<file path="config.mk">
export PLATFORM = ihp-sg13g2
export DESIGN_NAME = exc_ctrl
export DESIGN_NICKNAME = d
export VERILOG_FILES = /design/src/rtl/exc_ctrl.sv
export SDC_FILE = /design/constraint.sdc
export NUM_CORES = 1
export LEC_CHECK = 0
export BUFFER_PORTS_ARGS = -buffer_cell sg13g2_buf_2
export CAP_MARGIN = 40
export CORE_MARGIN = 24
export CORE_UTILIZATION = 36
export CTS_CLUSTER_SIZE = 8
export DETAILED_ROUTE_END_ITERATION = 8
export GPL_ROUTABILITY_DRIVEN = 0
export PLACE_DENSITY = 0.71
export SYNTH_ARGS = -nofsm -noshare
export SYNTH_HDL_FRONTEND = slang
export SYNTH_SLANG_ARGS = --single-unit
</file>
<file path="constraint.sdc">
create_clock -name clk -period 1.54 [get_ports clk]
set_clock_uncertainty 0.15 [all_clocks]
set_input_delay 0.154 -clock clk [delete_from_list [all_inputs] [get_ports clk]]
set_output_delay 0.154 -clock clk [all_outputs]
set_load 0.005 [all_outputs]
</file>
<file path="src/rtl/exc_ctrl.sv">
// Exception controller for the single-cycle LEGv8 core: captures ELR/ESR, redirects
// fetch to the handler vector, queues one external IRQ and halts on a double fault.
module exc_ctrl #(
   parameter int             N      = 64,
   parameter logic [N-1:0]   VECTOR = N'(64'hD8)
) (
   input  logic         clk,
   input  logic         reset,
   input  logic         ExtIRQ,
   input  logic         NotAnInstr,
   input  logic         ERet,
   input  logic [N-1:0] PC,
   output logic         Squash,
   output logic [1:0]   PCSel,
   output logic [N-1:0] ExcVector,
   output logic [N-1:0] ELR,
   output logic [3:0]   ESR,
   output logic         ExtAck,
   output logic         InHandler,
   output logic         Halt
);

   typedef enum logic [1:0] {RUN = 2'd0, HANDLER = 2'd1, HALT = 2'd2} state_t;

   localparam logic [1:0] SEL_SEQ = 2'b00;
   localparam logic [1:0] SEL_VEC = 2'b01;
   localparam logic [1:0] SEL_ELR = 2'b10;

   localparam logic [3:0] CAUSE_IRQ = 4'b0001;
   localparam logic [3:0] CAUSE_UND = 4'b0010;

   state_t state;
   logic   irq_d, pend, rise, take_irq, exc;

   assign rise      = ExtIRQ & ~irq_d;
   assign ExcVector = VECTOR;
   assign InHandler = (state != RUN);
   assign Halt      = (state == HALT);

   // Redirect and squash are combinational so entry/return costs no extra cycle.
   always_comb begin
      exc      = 1'b0;
      take_irq = 1'b0;
      Squash   = 1'b0;
      PCSel    = SEL_SEQ;
      case (state)
         RUN: begin
            exc      = pend | NotAnInstr | ERet;
            take_irq = pend;
            if (exc) begin
               Squash = 1'b1;
               PCSel  = SEL_VEC;
            end
         end
         HANDLER: begin
            if (NotAnInstr)
               Squash = 1'b1;
            else if (ERet)
               PCSel = SEL_ELR;
         end
         HALT:    Squash = 1'b1;
         default: ;
      endcase
   end

   always_ff @(posedge clk) begin
      if (reset) begin
         state  <= RUN;
         ELR    <= '0;
         ESR    <= '0;
         ExtAck <= 1'b0;
         pend   <= 1'b0;
         irq_d  <= 1'b0;
      end else begin
         irq_d  <= ExtIRQ;
         // A new edge arriving with the take keeps the request queued.
         pend   <= rise | (pend & ~take_irq);
         ExtAck <= take_irq;
         case (state)
            RUN: begin
               if (exc) begin
                  ELR   <= PC;
                  ESR   <= pend ? CAUSE_IRQ : CAUSE_UND;
                  state <= HANDLER;
               end
            end
            HANDLER: begin
               if (NotAnInstr)
                  state <= HALT;
               else if (ERet) begin
                  ESR   <= '0;
                  state <= RUN;
               end
            end
            HALT:    state <= HALT;
            default: state <= RUN;
         endcase
      end
   end

endmodule

</file>
==> results of run 1 <==
per-layer routing:
metal   routed length, µm  track usage
Metal2              10100        0.183
Metal3               7780        0.107
Metal4                246      0.00118
Metal5                  0            0
final cells by class:
cell class,count,area (µm²)
inverters,2,10.9
flip-flops and latches,71,3480
multi-input cells,219,2580
clock buffers,17,392
tie cells,137,994
clock inverters,9,49.0
repair buffers,245,2700
fillers,961,7950
worst reg2reg max path, stage by stage (launching register included):
cell and delay, ps:
dfrbpq_2 210, nor2_2 80, inv_1 70, nor2_2 90
buf_4 150, buf_1 240, mux2_1 210
logic make-up (layout without fill, tap and decap cells):
kind of cell,count (synthesis),count (layout),share of synthesized area
muxes,64,64,0.171
buffers and inverters,90,273,0.109
and+or+nand+nor,149,149,0.199
other,2,137,0.00213
AOI/OAI and AO/OA,6,6,0.00825
DFF,71,71,0.511
where the power goes:
part | switching, mW | internal (mW)
logic | 0.323 | 0.539
clock network | 0.514 | 0.799
registers | 0.0629 | 2.73
total | 0.900 | 4.06
placed cells by master (no fill, tap or decap), types with 3 or more instances in the layout:
master | Yosys | final
nor3_1 | 4 | 3
nand2b_1 | 3 | 3
buf_1 | 77 | 28
tielo | 1 | 62
tiehi | 1 | 75
nor2b_1 | 132 | 132
dfrbpq_1 | 71 | 69
mux2_1 | 64 | 64
buf_2 | 6 | 146
a21oi_1 | 5 | 5
inv_1 | 2 | 11
buf_8 | 5 | 18
dlygate4sd3_1 | 0 | 68
how the worst max path moves through the flow:
stage	from	end
after global placement	state[1]	ELR[3]
after CTS	state[1]	Squash
after global routing	state[1]	Squash
final	NotAnInstr	Squash
after floorplan	state[1]	ELR[0]
after detailed placement	state[1]	ELR[9]
Yosys cell counts:
cell type and number:
nor2b_1 132, buf_1 77, dfrbpq_1 71, mux2_1 64, buf_2 6, a21oi_1 5, buf_8 5, nor3_1 4
nand2b_1 3, and2_1 2, inv_1 2, nor2_1 2, nor2_2 2, or2_1 2, a22oi_1 1, nand3b_1 1
nor4_1 1, tiehi 1, tielo 1
stage by stage:
| stage | instances | area (µm²) | hold slack, ps | setup slack [ps] | total power [mW] |
|---|---|---|---|---|---|
| after floorplan | 517 | 7790 | 94.1 | 493 | 3.30 |
| after global placement | 604 | 8620 | 154 | 269 | 3.52 |
| after detailed placement | 606 | 8630 | 154 | 221 | 3.54 |
| after CTS | 700 | 10200 | 165 | 22.7 | 4.98 |
| after global routing | 700 | 10200 | 183 | 6.13 | 5.16 |
| final | 700 | 10200 | 163 | 89.1 | 4.96 |
state kept, by name (all words and copies together), names as in the netlist:
name    flops
pend        1
ELR        64
irq_d       1
ExtAck      1
ESR         2
state       2
what timing repair did:
action | 4_1_cts | 5_1_grt
gates resized for setup | 2 | 4
setup endpoints to repair | 1 | 2
hold buffers | 68 | 0
endpoints found under the hold margin | 68 | 0
gates cloned | 0 | 0
pin swaps | 0 | 1
==> metrics, run 1 <==
status complete, but fails checks; failing checks max-fanout violations; Chip Height 186 µm; max_cap viols 0; top cell family by delay on the critical path buffers and inverters; reg-to-reg slack, setup 230 ps; n_taps 0; CTS Root Cell buf_4; Final TNS setup 0 ps; Max-slew headroom 0.905; CTS Sinks 71; RSZ-0062 raised after global routing no; cts bufs inserted 17; Hold Path Class reg2reg; Leakage 578 nW; initial antenna violation count 0; Die ar. 34400 µm²; Post-Route WL 18.1 mm; hold endpoint state[0]; vias in the first global route 3445; Worst-Margin Slew 239 ps; Worst-Skew Late Latency 330 ps; count of nets after finishing 762; Critical Path Stages 8; Max VDD drop 11.2 mV; number of endpoints failing setup at the final stage 0; DR vias/cell 4.45; crit-path max cell delay 360 ps; highest clock rate 689 MHz; Worst EP required 1240 ps; Mapped Area 6810 µm²; WHS Path Cells 1; final hold violations 0; worst reg2reg path depth 6; Vias 3112; post-layout util 0.562; I/O pins 207; first-pass GRT wire length 26.2 mm; area delta synth->final 49.9%; worst path cell trace dlygate4sd3_1 -> buf_2 -> nor3_2 -> nor2_2 -> buf_8 -> buf_2 -> nand2b_1 -> buf_2; Starting Density 0.375; clk buf depth 2; Crit. End Element output pin; period utilization 0.942; max-fanout violation count 1; Buf+Inv Stages, Crit Path 5; crit-path max FO 8; fin crit period 1450 ps; largest cells by area after synthesis dfrbpq_1, nor2b_1, mux2_1; Avg Cell Area, Syn 17.8 µm²; clock slew at reported path FFs 30 ps; FF-to-FF End ELR[40]; std cell rows 35; HPWL Detailed 13.9 mm; CTS tree done; DRC viols 0; yosys warns 1; PD cells 486 nW/µm²; DR pass1 iterations 5; Global Route Usage Sum 0.0707; Startpoint Class primary input; Setup Crit Path Kind in2out; largest net degree at the start of global routing 17; WL/cell 25.9 µm; Synth cell types 19; port bufs 140; share of cells above drive strength 1 0.244; area share of the largest cell type after synthesis 0.511; 1st-iter DRT viols 157; H-tree Lvls 4; Die W 186 µm; Final ANT Viol Nets 0; min-delay src state[1]; critical path arrival 1150 ps; CORE AREA 18200 µm²; max-slew violations 0; Crit-path slowest cell dlygate4sd3_1; Synth area leader dfrbpq_1; synthesized flop and latch total 71; sequential area share after synthesis 0.511; reg2reg start state[1]; total gr overflow 0; Post-Syn Instances 382; n_diodes 0; Post-CTS Setup Repair Bufs 0; Worst path most repeated cell buf_2
No activity file was read; power rests on OpenSTA's default activity.
==> run 2: changes to the inputs <==
- GPL_ROUTABILITY_DRIVEN: 0 -> default
- SETUP_SLACK_MARGIN: default -> 0.5
==> run 2 against run 1 <==
The flow finishes with violations (negative hold slack, max-fanout violations); worst hold slack worse by 260 ps; critical path depth is 2 lower; count of clock-buffer cells in the layout stayed put; non-clock buffer count is 14 higher; first-iteration DRC count is 27% lower; critical path type is now reg2out; sequential power hardly changed.
==> metrics, run 2 (synthesized netlist as in run 1, its figures left out) <==
status complete, but fails checks; failing checks negative hold slack, max-fanout violations; final hold violations 1 (+1); clk buf depth 2 (unchanged); reg2reg start state[0]; Starting Density 0.375 (unchanged); Leakage 561 nW (-2.9%); WL/cell 25.9 µm (about the same); area delta synth->final 55.6%; Die ar. 34400 µm² (unchanged); critical path arrival 960 ps (-190 ps); DR pass1 iterations 4 (-1); most frequent cells in the layout buf_2, nor2b_1, tiehi, dfrbpq_1, dlygate4sd3_1; 1st-iter DRT viols 114 (-27%); worst reg2reg path depth 8 (+2); commonest non-fill, non-tap cell in the layout buf_2; period utilization 0.818 (-0.124); CORE AREA 18200 µm² (unchanged); DRC viols 0 (unchanged); Final ANT Viol Nets 0 (unchanged); n_taps 0 (unchanged); cts bufs inserted 17 (unchanged); hold_buf cts 65 (-4.4%); fin crit period 1260 ps (-191 ps); Die W 186 µm (unchanged); Final TNS setup 0 ps (unchanged); max reg flops 64 (unchanged); largest net degree at the start of global routing 17 (unchanged); crit-path max FO 3 (-5); Largest Register ELR; final instance area 10600 µm² (+3.8%); n_diodes 0 (unchanged); max-fanout violation count 1 (unchanged); worst hold slack -95.9 ps (-259 ps); Crit. Startpoint state[0]; Hold Path Class in2reg; reg-to-reg slack, setup 380 ps (+150 ps); max-slew violations 0 (unchanged); Global Route Usage Sum 0.0716 (+0.000920); clock slew at reported path FFs 30 ps (about the same); Worst EP required 1240 ps (about the same); HPWL Detailed 14.0 mm (+0.61%); PD cells 484 nW/µm² (-0.56%); max_cap viols 0 (unchanged); Worst-Skew Late Latency 330 ps (about the same); Vias 3175 (+2.0%); initial antenna violation count 0 (unchanged); CTS Root Cell buf_4; Startpoint Class flop; total gr overflow 0 (unchanged); highest clock rate 794 MHz (+15%); number of endpoints failing setup at the final stage 0 (unchanged); I/O pins 207 (unchanged); H-tree Lvls 4 (unchanged); first-pass GRT wire length 26.5 mm (+1.0%); Max-slew headroom 0.926 (+0.0207); Post-DP Area 8620 µm² (-0.11%); Worst-Margin Slew 187 ps (-51.8 ps); CTS tree done; RSZ-0062 raised after global routing yes; count of nets after finishing 776 (+1.8%); pre-CTS WS 250 ps (+28.7 ps); Chip Height 186 µm (unchanged); Worst setup endpoint Squash; Crit. End Element output pin; setup ws final 280 ps (+191 ps); port bufs 140 (unchanged); DR vias/cell 4.45 (about the same); Max VDD drop 5.56 mV (-50%); FF-to-FF End ELR[9]; GP Congestion 0.573; biggest registers after layout ELR: 64 flops, ESR: 2 flops, state: 2 flops; share of cells above drive strength 1 0.266 (+0.0218); std cell rows 35 (unchanged); Setup Crit Path Kind reg2out; Post-Route WL 18.5 mm (+2.1%); vias in the first global route 3460 (+0.44%); CTS Sinks 71 (unchanged)
[run 2: area by class of cell]
cell class / instances / area [µm²]
multi-input combinational: 219 / 2610
tie: 137 / 994
sequential: 71 / 3480
inverter: 2 / 12.7
fill: 954 / 7570
clock buffer: 17 / 392
timing repair buffer: 259 / 3060
clock inverter: 9 / 49.0
[run 2: worst min-delay path by stage]
stage,slack [ps],from,depth (start not counted),end
finish,-100,NotAnInstr,3,state[1]
global route,-110,NotAnInstr,3,state[1]
CTS,-110,NotAnInstr,3,state[1]
detailed placement,150,ESR[1],2,ESR[1]
global placement,150,ESR[1],2,ESR[1]
floorplan,90,ExtIRQ,1,irq_d
[run 2: per-layer routing]
metal / GRT usage / wire (µm)
Metal3: 0.102 / 7280
Metal5: 0 / 0
Metal2: 0.194 / 11100
Metal4: 0 / 132
[run 2: critical path: stages, from the launching register on]
cell and delay (ps):
dfrbpq_2 200, nor2_2 70, inv_2 50, nor2_2 80, buf_8 100, nand2b_1 60, buf_2 80
[run 2: through the flow]
stage / util / power [mW] / hold WS [ps] / instances
floorplan: - / 3.30 / 94.1 / 517
global placement: 0.475 / 3.52 / 154 / 606
detailed placement: 0.475 / 3.54 / 154 / 606
CTS: 0.575 / 5.12 / -111 / 704
global route: 0.583 / 5.35 / -110 / 714
finish: 0.583 / 5.12 / -95.9 / 714
[run 2: timing repair]
action                                  CTS  global route
pin swaps                                 2             5
gates resized for setup                  42            10
hold endpoints to repair                 67             1
setup buffers                             7            10
endpoints found under the setup margin   68            65
[run 2: power breakdown]
group	internal [mW]	switching, mW
logic	0.659	0.352
registers	2.73	0.0602
clock network	0.799	0.527
==> run 3: changes to the inputs <==
- PLACE_DENSITY: 0.71 -> 0.74
- clock period: 1.54 -> 1 ns (I/O delays scaled with it)
==> run 3 against run 2 <==
The flow finishes with violations (negative hold slack, max-fanout violations, negative setup slack); clock power rose by 60%; sequential share of layout area fell by 0.11 points; critical path depth rose by 3; routed wire length fell by 0.17%; first-iteration DRC count rose by 11%; flip-flop and latch count did not move; core utilization rose by 0.92 points; setup slack got worse by 490 ps; count of clock-buffer cells in the layout rose by 5.
==> metrics, run 3 (synthesized netlist as in run 1, its figures left out) <==
Crit. End Element flop; DRC viols 0 (unchanged); crit-path max FO 8 (+5); DR pass1 iterations 4 (unchanged); CTS Root Cell buf_4; fin crit period 1210 ps; max reg flops 64 (unchanged); DR vias/cell 4.35 (-2.3%); Starting Density 0.375 (unchanged); worst reg2reg path depth 9 (+1); WHS Path Cells 2 (-1); Final ANT Viol Nets 0 (unchanged); worst hold slack -214 ps (-118 ps); Global Route Usage Sum 0.0697 (-0.00193); Startpoint Class flop; n_diodes 0 (unchanged); WL/cell 25.2 µm (-2.8%); final hold violations 68 (+67); setup ws final -213 ps (-493 ps); Post-DP Area 8980 µm² (+4.2%); count of nets after finishing 790 (+1.8%); Crit-path slowest cell dfrbpq_2; Leakage 552 nW (-1.6%); Worst-Margin Slew 183 ps (-4.07 ps); number of endpoints failing setup at the final stage 69 (+69); status complete, but fails checks; clock slew at reported path FFs 40 ps (about the same); Chip Height 186 µm (unchanged); CORE AREA 18200 µm² (unchanged); port bufs 140 (unchanged); highest clock rate 824 MHz; top cell family by delay on the critical path buffers and inverters; std cell rows 35 (unchanged); biggest registers after layout ELR: 64 flops, ESR: 2 flops, state: 2 flops; cts bufs inserted 17 (unchanged); Die ar. 34400 µm² (unchanged); vias in the first global route 3426 (-0.98%); Worst EP required 1060 ps (-180 ps); first-pass GRT wire length 25.8 mm (-2.8%); 1st-iter DRT viols 127 (+11%); Critical Path Stages 9 (+3); CTS tree done; GP Congestion 0.582 (+1.6%); n_taps 0 (unchanged); share of cells above drive strength 1 0.312 (+0.0463); RSZ-0062 raised after global routing yes; crit-path max cell delay 190 ps (about the same); max_cap viols 0 (unchanged); max-slew violations 0 (unchanged); max-fanout violation count 1 (unchanged); critical path arrival 1270 ps (+310 ps); commonest non-fill, non-tap cell in the layout buf_2; Die W 186 µm (unchanged); HPWL Detailed 14.5 mm (+4.2%); Vias 3186 (+0.35%); worst path cell trace nor2_2 -> inv_2 -> nor2_2 -> buf_1 -> buf_1 -> buf_2 -> buf_16 -> buf_16 -> mux2_1; Largest Register ELR; largest net degree at the start of global routing 17 (unchanged); total gr overflow 0 (unchanged); area delta synth->final 58.1%; period utilization 1.21; H-tree Lvls 4 (unchanged); failing checks negative hold slack, max-fanout violations, negative setup slack; reg-to-reg slack, setup -210 ps (-590 ps); most frequent cells in the layout buf_2, nor2b_1, buf_1, tiehi, mux2_1; I/O pins 207 (unchanged); clk buf depth 2 (unchanged); Hold Path Class in2reg; Buf+Inv Stages, Crit Path 6 (+3); Max-slew headroom 0.927 (+0.00162); final instance area 10800 µm² (+1.6%); Setup Crit Path Kind reg2reg; initial antenna violation count 0 (unchanged); PD cells 768 nW/µm² (+59%); CTS Sinks 71 (unchanged); Worst-Skew Late Latency 330 ps (about the same); Post-Route WL 18.4 mm (-0.17%); Max VDD drop 6.53 mV (+18%)
-- run 3: routing by layer --
layer / vias to the layer above / wire, µm / GRT usage
Metal5: - / 1 / 0
Metal4: 2 / 151 / 0
Metal3: 29 / 7940 / 0.108
Metal2: 1384 / 10300 / 0.179
Metal1: 1771 / - / -
-- run 3: what timing repair did --
action,4_1_cts,5_1_grt
setup buffers,59,25
setup endpoints to repair,142,143
resized for setup,40,45
pin swaps,6,4
hold endpoints to repair,67,68
-- run 3: worst paths after layout --
check,end,startpoint
max reg2reg,ELR[30],state[1]
min reg2reg,pend,irq_d
max,ELR[30],state[1]
min,irq_d,ExtIRQ
-- run 3: worst reg2reg max path, stage by stage, from the launching register on --
cell      delay [ps]
dfrbpq_2         190
nor2_2            70
inv_2             40
nor2_2            80
buf_1             90
buf_1             60
buf_2             90
buf_16            90
buf_16            80
mux2_1           160
-- run 3: cell type report --
type	instances	area, µm²
Inverter	2	12.7
Sequential cell	71	3530
Fill cell	964	7400
Clock buffer	22	428
Clock inverter	9	49.0
Tie cell	137	994
Multi-Input combinational cell	219	2600
Timing Repair Buffer	273	3150
-- run 3: metrics by stage --
step	power [mW]	worst slack [ps]	utilization	setup TNS (ps)	cells
final	8.26	-213	0.593	-10080	733
after global routing	8.60	-324	0.593	-15980	733
after CTS	8.02	-217	0.559	-8770	708
after detailed placement	5.62	-143	0.495	-2980	618
after global placement	5.59	-24.7	0.494	-906	617
after floorplan	5.10	-0.363	-	-10.7	517
-- run 3: report_power, final --
| group | internal, mW | switching (mW) |
|---|---|---|
| sequential | 4.22 | 0.0937 |
| clock | 1.29 | 0.844 |
| combinational | 1.22 | 0.601 |
| total | 6.73 | 1.54 |
